File: src/rtl/down_sampler_pkg.sv
// Shared constants and FSM encoding for the 2:1 down-sampler (full-size raster geometry, pixel width).
// Latency: n/a (definitions only).
// Backpressure: n/a (definitions only).
package down_sampler_pkg;
    localparam int PIX_W      = 8;
    localparam int IMG_W_FULL = 1600;
    localparam int IMG_H_FULL = 1200;
    localparam int IMG_W_HALF = IMG_W_FULL / 2;
    localparam int IMG_H_HALF = IMG_H_FULL / 2;
    localparam int CNT_W      = 11;

    typedef enum logic {
        S_KEEP = 1'b0,
        S_DROP = 1'b1
    } ds_state_e;
endpackage

File: src/rtl/down_sampler_line_buffer.sv
// Simple dual-port line buffer holding horizontal pixel-pair sums of the previous kept row.
// Latency: 1 cycle read (registered), synchronous write.
// Backpressure: none; read data holds while rd_en is low.
module ds_line_buffer #(
    parameter int DEPTH = 800,
    parameter int AW    = 10,
    parameter int DW    = 9
) (
    input  logic          clk,
    input  logic          wr_en,
    input  logic [AW-1:0] wr_addr,
    input  logic [DW-1:0] wr_dat,
    input  logic          rd_en,
    input  logic [AW-1:0] rd_addr,
    output logic [DW-1:0] rd_dat
);
    logic [DW-1:0] mem [DEPTH];

    always_ff @(posedge clk) begin
        if (wr_en) mem[wr_addr] <= wr_dat;
    end

    always_ff @(posedge clk) begin
        if (rd_en) rd_dat <= mem[rd_addr];
    end
endmodule

File: src/rtl/down_sampler.sv
// 2:1 raster decimator: even pixel of every even row; 2x2 rounded box average when DOWN_SAMPLER_AVG_EN is defined.
// Latency: 1 cycle from the accepted input pixel to valid_out.
// Backpressure: rd_en drops combinationally on empty or prog_full; the prog_full margin absorbs in-flight writes.
module down_sampler #(
    parameter int IMG_W = down_sampler_pkg::IMG_W_FULL,
    parameter int IMG_H = down_sampler_pkg::IMG_H_FULL,
    parameter int PIX_W = down_sampler_pkg::PIX_W
) (
    input  logic             clk,
    input  logic             rst,
    input  logic [PIX_W-1:0] din,
    input  logic             valid,
    input  logic             empty,
    output logic             rd_en,
    input  logic             prog_full,
    output logic [PIX_W-1:0] dout,
    output logic             valid_out,
    output logic             frame_done
);
    import down_sampler_pkg::*;

    logic [CNT_W-1:0] col;
    logic [CNT_W-1:0] row;
    ds_state_e        state;
    ds_state_e        state_nxt;
    logic             col_last;
    logic             row_last;
    logic             emit;
    logic [PIX_W-1:0] pix_nxt;

    assign rd_en    = !empty && !prog_full;
    assign col_last = (col == CNT_W'(IMG_W - 1));
    assign row_last = (row == CNT_W'(IMG_H - 1));

    always_comb begin
        state_nxt = state;
        emit      = 1'b0;
        case (state)
            S_KEEP: if (valid && col_last) state_nxt = S_DROP;
            S_DROP: if (valid && col_last) state_nxt = S_KEEP;
        endcase
`ifdef DOWN_SAMPLER_AVG_EN
        emit = valid && (state == S_DROP) && col[0];
`else
        emit = valid && (state == S_KEEP) && !col[0];
`endif
    end

    always_ff @(posedge clk or negedge rst) begin
        if (!rst) state <= S_KEEP;
        else      state <= state_nxt;
    end

    always_ff @(posedge clk or negedge rst) begin
        if (!rst) begin
            col <= '0;
            row <= '0;
        end else if (valid) begin
            if (col_last) begin
                col <= '0;
                row <= row_last ? '0 : row + 1'b1;
            end else begin
                col <= col + 1'b1;
            end
        end
    end

`ifdef DOWN_SAMPLER_AVG_EN
    localparam int LB_DEPTH = IMG_W / 2;
    localparam int LB_AW    = $clog2(LB_DEPTH);

    logic [PIX_W-1:0] prev;
    logic [PIX_W:0]   pair;
    logic [PIX_W:0]   lb_rd_dat;
    logic [PIX_W+1:0] quad;
    logic             lb_wr_en;
    logic             lb_rd_en;

    always_ff @(posedge clk or negedge rst) begin
        if (!rst)                   prev <= '0;
        else if (valid && !col[0])  prev <= din;
    end

    assign pair     = {1'b0, prev} + {1'b0, din};
    assign lb_wr_en = valid && (state == S_KEEP) && col[0];
    // Read issued on the even column so the pair sum is waiting when the odd column arrives.
    assign lb_rd_en = valid && (state == S_DROP) && !col[0];
    assign quad     = {1'b0, lb_rd_dat} + {2'b00, prev} + {2'b00, din} + (PIX_W+2)'(2);
    assign pix_nxt  = quad[PIX_W+1:2];

    ds_line_buffer #(
        .DEPTH (LB_DEPTH),
        .AW    (LB_AW),
        .DW    (PIX_W + 1)
    ) u_line_buffer (
        .clk     (clk),
        .wr_en   (lb_wr_en),
        .wr_addr (col[LB_AW:1]),
        .wr_dat  (pair),
        .rd_en   (lb_rd_en),
        .rd_addr (col[LB_AW:1]),
        .rd_dat  (lb_rd_dat)
    );
`else
    assign pix_nxt = din;
`endif

    always_ff @(posedge clk or negedge rst) begin
        if (!rst) begin
            dout       <= '0;
            valid_out  <= 1'b0;
            frame_done <= 1'b0;
        end else begin
            valid_out  <= emit;
            frame_done <= valid && col_last && row_last;
            if (emit) dout <= pix_nxt;
        end
    end
endmodule
File: config.mk
export PLATFORM = asap7
export DESIGN_NAME = down_sampler
export DESIGN_NICKNAME = d
export VERILOG_FILES = /design/src/rtl/down_sampler_pkg.sv /design/src/rtl/down_sampler_line_buffer.sv /design/src/rtl/down_sampler.sv
export SDC_FILE = /design/constraint.sdc
export NUM_CORES = 1
export LEC_CHECK = 0
export BUFFER_PORTS_ARGS = -buffer_cell BUFx2_ASAP7_75t_R
export CORE_MARGIN = 1
export CORE_UTILIZATION = 50
export CORNER = WC
export DETAILED_ROUTE_END_ITERATION = 10
export GPL_TIMING_DRIVEN = 0
export PLACE_DENSITY = 0.82
export SLEW_MARGIN = 0
export SYNTH_ARGS = -nofsm -noshare
export SYNTH_HDL_FRONTEND = slang
export SYNTH_SLANG_ARGS = --single-unit
File: constraint.sdc
# times in ps, capacitances in fF
create_clock -name clk -period 470 [get_ports clk]
set_clock_uncertainty 15 [all_clocks]
set_input_delay 70.5 -clock clk [delete_from_list [all_inputs] [get_ports clk]]
set_output_delay 70.5 -clock clk [all_outputs]
set_load 2 [all_outputs]
### Yosys cells after proc, flatten, opt, wreduce, memory -nomap -nowiden

Index checks and enable logic that the tools add are counted.

| word-level totals | value |
|---|---|
| output and inout bits | 11 |
| input port bits | 13 |
| register bits | 33 |
| word-level logic and storage cells | 25 |

| operators by class | value |
|---|---|
| $add $sub $neg | 2 |
| multiplexer cells | 5 |
| bitwise operators | 1 |
| equality and inequality tests | 2 |
| reduce and logical (&&, ||, !) cells | 9 |

Operator list:

| operator | count |
|---|---|
| $add 11x1->11 const B | 2 |
| $eq 11x11->1 const B | 2 |
| $mux 11 | 2 |
| $logic_and 1x1->1 | 5 |
| $logic_not 1->1 | 3 |
| $mux 1 | 2 |
| $pmux 1 s2 | 1 |
| $reduce_and 2->1 | 1 |
| $not 1->1 | 1 |

### Logic depth before layout (Yosys ltp)

Gate-level depths: netlist (run 1).

| logic depth | value |
|---|---|
| depth after elaboration | 4 |
| depth in mapped cells | 7 |
| mapped depth without buffers | 4 |

### Worst setup path before layout (run 1)

Ideal clock, no wire load.

| path | value |
|---|---|
| path kind | flip-flop to flip-flop |
| from | reg col[0] |
| to | reg row[1] |
| arrival time | 396.1 ps |
| clock period less this slack | 445.5 ps |
| path buffers | 2 |
| path slack | 24.5 ps |
| stages on the path, launching flop included | 7 |
| setup time | 34.3 ps |
| cell sequence | DFFASRHQNx1 OR2x2 OR4x1 BUFx6f BUFx3 OR3x1 XOR2x2 |

| on the way | value |
|---|---|
| cells in the longest elaborated chain, start to end | 2 |

Ends and longest elaborated chain:

| item | RTL line | source |
|---|---|---|
| start, declared | down_sampler.sv:22 | `logic [CNT_W-1:0] col;` |
| start signal, assigned | down_sampler.sv:63 | `col <= col + 1'b1;` |
| $eq 11x11->1 | down_sampler.sv:32 | `assign col_last = (col == CNT_W'(IMG_W - 1));` |
| $reduce_and 2->1 (no source line) | -- |  |
| end signal, assigned | down_sampler.sv:61 | `row <= row_last ? '0 : row + 1'b1;` |
| end, declared | down_sampler.sv:23 | `logic [CNT_W-1:0] row;` |

No other way between the ends.
A chain may end at the register's enable or synchronous reset.

### Worst setup path in the final report (run 1)

| path | value |
|---|---|
| from | reg col[4] |
| to | reg row[1] |

Same word-level chain as after synthesis.

==> results of run 1 <==
power breakdown:
| group | leakage, µW | internal [µW] | switching (µW) | total (µW) |
|---|---|---|---|---|
| clock network | 0.0146 | 23.3 | 22.1 | 45.4 |
| logic | 0.171 | 54.9 | 47.2 | 102 |
| registers | 0.0808 | 94.9 | 20.1 | 115 |
worst max-delay path, cell delays in order, from the launching register on:
cell,delay (ps)
DFFASRHQNx1,119
OR3x1,53
OR4x1,63
BUFx6f,35
BUFx3,42
OR3x1,51
XOR2x2,51
routing by layer:
| metal | GRT usage | share of wire |
|---|---|---|
| M2 | 0.139 | 0.38 |
| M3 | 0.121 | 0.49 |
| M4 | 0.0247 | 0.097 |
| M5 | 0.0203 | 0.021 |
| M6 | 0 | 0 |
| M7 | 0 | 0 |
cell families after synthesis:
group	count (synthesis)	synth area share
AND/OR/NAND/NOR	53	0.226
flip-flops	33	0.521
buffers and inverters	30	0.0734
AO/OA/AOI/OAI	24	0.105
XOR/XNOR	11	0.0734
other	1	0.00182
sequential cells by signal, summed over array words and instances, names as in the netlist:
register    count
row            11
state           1
frame_done      1
valid_out       1
dout            8
col            11
layout by cell type, fill, tap and decap left out, drive strengths merged, types with 3 or more instances in the layout:
cell       netlist  final
TIEHI            1     33
AO21            10     10
NOR3             4      4
AND2             3      3
INV             23     24
OR4              9      9
AND5             3      3
XNOR2            5      5
XOR2             6      6
OAI21            4      4
BUF              7     52
DFFASRHQN       33     33
OA21             5      5
OR5              9      9
NOR2            11     11
OR3              7      7
worst paths after layout:
check                        from    endpoint  slack, ps
min in group clk            valid      col[0]         21
hold / removal                rst  frame_done          9
setup / recovery           col[4]      row[1]         11
max in group asynchronous     rst      row[1]        375
hold reg to reg            row[4]      row[4]         84
setup reg to reg           col[4]      row[1]         11
what timing repair did:
action                                 in CTS  in global routing
setup endpoints to repair                   4                  5
cloned                                      0                  0
setup buffers                               3                  5
hold buffers                                0                  7
endpoints found under the hold margin       0                  7
pin swaps                                   0                  0
metrics by stage:
step           utilization  cell area, µm²  instances  hold WS (ps)
2_1_floorplan            -            25.4        184          27.3
3_3_place_gp         0.617            28.6        257          85.0
3_5_place_dp         0.617            28.6        257          85.0
4_1_cts              0.640            29.6        268         0.409
5_1_grt              0.659            30.5        280          13.6
6_report             0.659            30.5        280          9.24
cell type report:
class,instances,area [µm²]
Fill cell,237,15.8
Sequential cell,33,12.5
Multi-Input combinational cell,88,9.71
Timing Repair Buffer,38,2.77
Tap cell,50,1.46
Tie cell,33,1.44
Inverter,23,1.01
Clock buffer,7,0.773
Buffer,7,0.758
Clock inverter,1,0.0875
==> flow_summary.yaml, run 1 <==
worst_setup_path:
  path_max_fanout: 10
  reg2reg_depth: 6
  startpoint_type: "flip-flop"
  worst-endpoint-arrival_ps: 492
  worst-setup-path-type: "flip-flop to flip-flop"
  cp-end-kind: "flip-flop"
  required_ps: 503
logic_synthesis:
  ys_ff_latch: 33
  netlist_area_um2: 24.0
  async_flop_share: 1.00
  netlist.top_cell.by_area: "DFFASRHQNx1"
  synth_top_cell_area_share: 0.521
  ys_seq_area_frac: 0.521
  synth_cell_types: 26
  ys.flop_type: "DFFASRHQNx1"
  postSynthAreaPerCell_um2: 0.158
  yosysMostFrequentCell: "DFFASRHQNx1"
  synthTopCellsByArea: "DFFASRHQNx1 52%, OR5x1 4.4%, INVx1 4.2%"
  ys_top_cells_by_count: "33 x DFFASRHQNx1, 23 x INVx1, 11 x NOR2x1"
  netlist_instances: 152
  yosys_warnings: 1
pwr:
  total_power_uw: 263
  ir_worst_vdd_uv: 2180
  p_leak_uw: 0.266
  p_per_area_mw_per_mm2: 8610
drt:
  firstDrtPassIters: 2
  wl_um: 380
  drc_errors: 0
  wl_m3_um: 188
  vias: 1635
  drt-initial-drc-count: 69
  via_per_inst: 5.84
  drt-m2-wl_um: 145
  ant_nets: 0
  route.m4.wl_um: 37
  wl_per_cell_um: 1.36
cts:
  cts_buffer_depth: 2
  htree_levels: 2
  cts_buffers: 5
  cts_num_sinks: 33
  clk_latency_ps: 76
  cts-resized-gates: 0
  root_buffer: "BUFx2"
  cts_tree: "done"
  clkTransAtPathRegs_ps: 49
placement:
  portBuffers: 23
  post-place-ws_ps: -1.57
  dpl.hpwl_um: 265
  finalWeightedCongestion: 0.536
floorplanning:
  initial_core_util: 0.519
  die_y_um: 8.93
  io_pins: 24
  core_um2: 46.3
  die_x_um: 8.93
  dieArea_um2: 79.8
  rows: 25
timing:
  fmax_mhz: 2180
  rsz0062_at_grt: "no"
  hold_viol_final: 0
  setup_ws_ps: 10.7
  maxSlewViolCount: 0
  tns_ps: 0
  worstMarginPinSlew_ps: 215
  period_minus_slack_ps: 459
  setup_viol: 0
  fin_crit_sh: 0.977
  max_slew_margin: 0.328
global_route:
  grt_pass1_vias: 1475
  grt_start_max_net_pins: 34
  grt.total_usage: 0.0620
  grt_pass1_wl_um: 633
  grt_overflow: 0
cells_and_area:
  n_antenna_cell: 0
  final_layout_size_suffix_gt1_frac: 0.335
  fin_nets: 242
  syn_to_final_growth_pct: 27.0
status:
  status: "completed"
job:
  maxCapViolCount: 0
worst_hold_path:
  hp-class: "input pin to asynchronous set/reset pin"
Note: power is estimated with default switching activity, not from simulation.
==> run 2, diff against run 1 <==
--- a/config.mk
+++ b/config.mk
@@ -5,13 +5,15 @@
 export SDC_FILE = /design/constraint.sdc
 export NUM_CORES = 1
 export LEC_CHECK = 0
+export ABC_AREA = 1
 export BUFFER_PORTS_ARGS = -buffer_cell BUFx2_ASAP7_75t_R
 export CORE_MARGIN = 1
 export CORE_UTILIZATION = 50
 export CORNER = WC
 export DETAILED_ROUTE_END_ITERATION = 10
 export GPL_TIMING_DRIVEN = 0
-export PLACE_DENSITY = 0.82
+export PLACE_DENSITY = 0.74
+export SETUP_SLACK_MARGIN = 5.0
 export SLEW_MARGIN = 0
 export SYNTH_ARGS = -nofsm -noshare
 export SYNTH_HDL_FRONTEND = slang
==> flow_summary.yaml, run 2 <==
cells_and_area:
  fin_nets: 283
  n_antenna_cell: 0
  final_common_cell: "BUFx2"
  top_regs: "col: 11 flops, row: 11 flops, dout: 8 flops"
  syn_to_final_growth_pct: 20.8
  final_cell_mix: "38 x BUFx2, 35 x NOR2x1, 33 x DFFASRHQNx1, 33 x TIEHIx1, 30 x INVx1"
  final_layout_size_suffix_gt1_frac: 0.262
floorplanning:
  die_y_um: 9.54
  io_pins: 24
  die_x_um: 9.54
  core_um2: 54.7
  rows: 27
  initial_core_util: 0.520
  dieArea_um2: 91.0
drt:
  wl_m3_um: 220
  drt-m2-wl_um: 159
  ant_nets: 0
  via_per_inst: 5.56
  drc_errors: 0
  vias: 1806
  firstDrtPassIters: 2
  route.m4.wl_um: 37
  drt-initial-drc-count: 11
  wl_per_cell_um: 1.31
  wl_um: 427
job:
  maxCapViolCount: 0
placement:
  finalWeightedCongestion: 0.508
  dpl.hpwl_um: 317
  portBuffers: 23
worst_setup_path:
  crit_path_end: "row[10]"
  path_max_fanout: 9
  r2r_end: "row[10]"
  r2r-start: "col[1]"
  required_ps: 501
  worst-setup-path-type: "flip-flop to flip-flop"
  worst-endpoint-arrival_ps: 451
  crit_path_start: "col[1]"
  reg2reg_slack_ps: 50
  reg2reg_depth: 6
  startpoint_type: "flip-flop"
  cp-end-kind: "flip-flop"
timing:
  setup_viol: 0
  worstMarginPinSlew_ps: 231
  tns_ps: 0
  max_slew_margin: 0.279
  fin_crit_sh: 0.893
  rsz0062_at_grt: "no"
  maxSlewViolCount: 0
  period_minus_slack_ps: 420
  fmax_mhz: 2380
  hold_viol_final: 0
pwr:
  total_power_uw: 159
  p_per_area_mw_per_mm2: 4630
  ir_worst_vdd_uv: 1390
  p_leak_uw: 0.315
global_route:
  grt_pass1_vias: 1751
  grt_pass1_wl_um: 752
  grt_start_max_net_pins: 34
  grt.total_usage: 0.0649
  grt_overflow: 0
cts:
  cts_buffers: 5
  htree_levels: 2
  cts_tree: "done"
  cts-resized-gates: 0
  hold_buffers: 8
  clk_latency_ps: 76
  root_buffer: "BUFx2"
  cts_num_sinks: 33
  postCtsSetupBuffers: 0
  cts_buffer_depth: 2
  clkTransAtPathRegs_ps: 49
logic_synthesis:
  synthTopCellsByArea: "DFFASRHQNx1 44%, NOR2x1 11%, OAI21x1 9.0%"
  ys_top_cells_by_count: "35 x NOR2x1, 33 x DFFASRHQNx1, 30 x INVx1"
  ys_ff_latch: 33
  ys_seq_area_frac: 0.440
  yosysMostFrequentCell: "NOR2x1"
  async_flop_share: 1.00
  netlist_instances: 200
  synth_cell_types: 26
  netlist_area_um2: 28.4
  netlist.top_cell.by_area: "DFFASRHQNx1"
  postSynthAreaPerCell_um2: 0.142
  ys.flop_type: "DFFASRHQNx1"
  synth_top_cell_area_share: 0.440
  yosys_warnings: 1
worst_hold_path:
  hp-class: "input pin to asynchronous set/reset pin"
status:
  status: "completed"
-- run 2: cell families (layout without fill, tap and decap cells) --
logic type                after synthesis  count (layout)  share of synthesized area
xor gates and xnor gates               15              15                     0.0846
DFF                                    33              33                      0.440
other                                   1              33                    0.00154
buffers and inverters                  35              74                     0.0595
AOI/OAI and AO/OA                      37              37                      0.143
and+or+nand+nor                        79              79                      0.271
-- run 2: layer usage --
| metal | track usage | part of all wire |
|---|---|---|
| M4 | 0.0299 | 0.087 |
| M6 | 0 | 0 |
| M7 | 0 | 0 |
| M3 | 0.136 | 0.52 |
| M5 | 0.0154 | 0.021 |
| M2 | 0.135 | 0.37 |
-- run 2: how the worst min path moves through the flow --
| stage | slack (ps) | endpoint | startpoint |
|---|---|---|---|
| 2_1_floorplan | 27 | col[0] | rst |
| 3_3_place_gp | 75 | row[2] | row[2] |
| 3_5_place_dp | 77 | row[2] | row[2] |
| 4_1_cts | 14 | col[8] | rst |
| 5_1_grt | 16 | col[0] | valid |
| 6_report | 15 | col[8] | rst |
-- run 2: final cells by class --
type	count	area, µm²
Buffer	2	0.160
Clock buffer	7	0.612
Clock inverter	1	0.0729
Fill cell	332	20.4
Inverter	33	1.53
Multi-Input combinational cell	131	14.2
Sequential cell	33	12.5
Tap cell	54	1.57
Tie cell	33	1.44
Timing Repair Buffer	31	2.26
-- run 2: power breakdown --
part	switching [µW]	internal [µW]
clock	22.0	16.4
combinational	23.1	20.8
sequential	10.4	66.1
-- run 2: worst max-delay path: stages (launching register included) --
cell and delay (ps):
DFFASRHQNx1 124, NOR2x1 47, AND3x1 56, NAND2x2 34, NOR2x2 53, INVx4 34, OAI21x1 24
-- run 2: metrics by stage --
step | utilization | area [µm²] | hold WS (ps) | std cells | setup slack, ps
5_1_grt | 0.628 | 34.4 | 16.2 | 325 | 33.1
4_1_cts | 0.628 | 34.4 | 14.3 | 325 | 45.3
2_1_floorplan | - | 29.8 | 27.3 | 232 | 81.9
3_3_place_gp | 0.605 | 33.1 | 75.0 | 309 | 56.9
3_5_place_dp | 0.605 | 33.1 | 76.6 | 309 | 53.2
6_report | 0.628 | 34.4 | 15.1 | 325 | 50.2
==> run 3, diff against run 2 <==
--- a/config.mk
+++ b/config.mk
@@ -8,11 +8,11 @@
 export ABC_AREA = 1
 export BUFFER_PORTS_ARGS = -buffer_cell BUFx2_ASAP7_75t_R
 export CORE_MARGIN = 1
-export CORE_UTILIZATION = 50
+export CORE_UTILIZATION = 59
 export CORNER = WC
 export DETAILED_ROUTE_END_ITERATION = 10
 export GPL_TIMING_DRIVEN = 0
-export PLACE_DENSITY = 0.74
+export PLACE_DENSITY = 0.85
 export SETUP_SLACK_MARGIN = 5.0
 export SLEW_MARGIN = 0
 export SYNTH_ARGS = -nofsm -noshare
==> flow_summary.yaml, run 3 (synthesized netlist as in run 2, its figures left out) <==
status:
  status: "completed"
drt:
  drt-initial-drc-count: 5
  ant_nets: 0
  wl_um: 420
  via_per_inst: 5.54
  firstDrtPassIters: 3
  vias: 1740
  drc_errors: 0
  wl_per_cell_um: 1.34
cells_and_area:
  syn_to_final_growth_pct: 18.6
  fin_cells: 314
  fin_nets: 277
  final_area_um2: 33.7
  final_layout_size_suffix_gt1_frac: 0.242
  final_cell_mix: "35 x NOR2x1, 33 x DFFASRHQNx1, 33 x TIEHIx1"
  ff_latch_area_um2: 12.5
  n_antenna_cell: 0
  top_regs: "col: 11 flops, row: 11 flops, dout: 8 flops"
  nFillCells: 261
  final_common_cell: "NOR2x1"
  multi_input_area_um2: 14.2
global_route:
  grt_pass1_vias: 1719
  grt_pass1_wl_um: 709
  grt_overflow: 0
  grt.total_usage: 0.0714
  grt_start_max_net_pins: 34
floorplanning:
  dieArea_um2: 79.9
  core_um2: 46.7
  die_x_um: 8.94
  rows: 25
  io_pins: 24
  die_y_um: 8.94
  initial_core_util: 0.609
cts:
  htree_levels: 2
  cts-resized-gates: 0
  cts_tree: "done"
  clkTransAtPathRegs_ps: 44
  root_buffer: "BUFx2"
  postCtsSetupBuffers: 0
  cts_buffer_depth: 2
  cts_buffers: 5
  clk_latency_ps: 75
  cts_num_sinks: 33
timing:
  fmax_mhz: 2360
  rsz0062_at_grt: "no"
  hold_viol_final: 0
  hold_ws_ps: 5.25
  setup_viol: 0
  maxSlewViolCount: 0
  period_minus_slack_ps: 424
  tns_ps: 0
  worstMarginPinSlew_ps: 219
  max_slew_margin: 0.317
  fin_crit_sh: 0.901
pwr:
  p_per_area_mw_per_mm2: 4600
  p_leak_uw: 0.308
  ir_worst_vdd_uv: 1180
worst_setup_path:
  cp-end-kind: "flip-flop"
  worst-endpoint-arrival_ps: 455
  worst-setup-path-type: "flip-flop to flip-flop"
  path_max_fanout: 9
  startpoint_type: "flip-flop"
  required_ps: 502
placement:
  portBuffers: 23
  dpl.hpwl_um: 331
  placedCellCount: 305
  placed_cell_area_um2: 33.0
  finalWeightedCongestion: 0.541
worst_hold_path:
  hp-class: "input pin to flip-flop"
job:
  maxCapViolCount: 0
run 3: worst paths after layout:
kind | startpoint | endpoint | slack [ps] | cells after the start
max in group asynchronous | rst | row[0] | 371 | 1
min in group asynchronous | rst | dout[5] | 14 | 1
worst max-delay path | col[1] | row[5] | 46 | 6
worst min-delay path | din[7] | dout[7] | 5 | 2
worst min register to register | row[2] | row[2] | 75 | 1
worst max register to register | col[1] | row[5] | 46 | 6
run 3: area by class of cell:
type                    instances  share of cell area
plain buffers                   2             0.00476
clock buffers                   7              0.0182
inverters                      33              0.0454
multi-input cells             131               0.421
flip-flops and latches         33               0.371
well taps                      50              0.0432
tie cells                      33              0.0428
repair buffers                 25              0.0540
run 3: metal layers:
layer | global-route usage | vias up | share of wire | wire length, µm
M7 | 0 | - | 0 | 0
M1 | - | 713 | - | -
M5 | 0.0313 | 0 | 0.043 | 18
M3 | 0.151 | 64 | 0.53 | 224
M2 | 0.140 | 943 | 0.35 | 147
M6 | 0 | 0 | 0 | 0
M4 | 0.0273 | 20 | 0.071 | 30
run 3: power by group:
group | leakage [µW] | total [µW] | internal (µW) | switching [µW]
clock network | 0.00896 | 35.4 | 15.7 | 19.7
logic | 0.214 | 43.0 | 20.3 | 22.5
registers | 0.0852 | 76.8 | 66.1 | 10.6
total | 0.308 | 155 | 102 | 52.8
run 3: timing repair:
action,in CTS,in global routing
hold buffers,0,2
endpoints found under the hold margin,0,2
setup endpoints to repair,0,0
run 3: critical path, stage by stage, from the launching register on:
cell and delay [ps]:
DFFASRHQNx1 124, NOR2x1 49, AND3x1 57, NAND2x2 36
NOR2x2 53, INVx4 34, OAI21x1 25
run 3: per-stage QoR:
| step | total power (µW) | utilization | setup slack, ps |
|---|---|---|---|
| after detailed placement | 121 | 0.707 | 52.7 |
| after global placement | 120 | 0.707 | 55.8 |
| after floorplan | 115 | - | 81.9 |
| after global routing | 161 | 0.723 | 32.6 |
| after CTS | 156 | 0.720 | 45.2 |
| final | 155 | 0.723 | 46.4 |
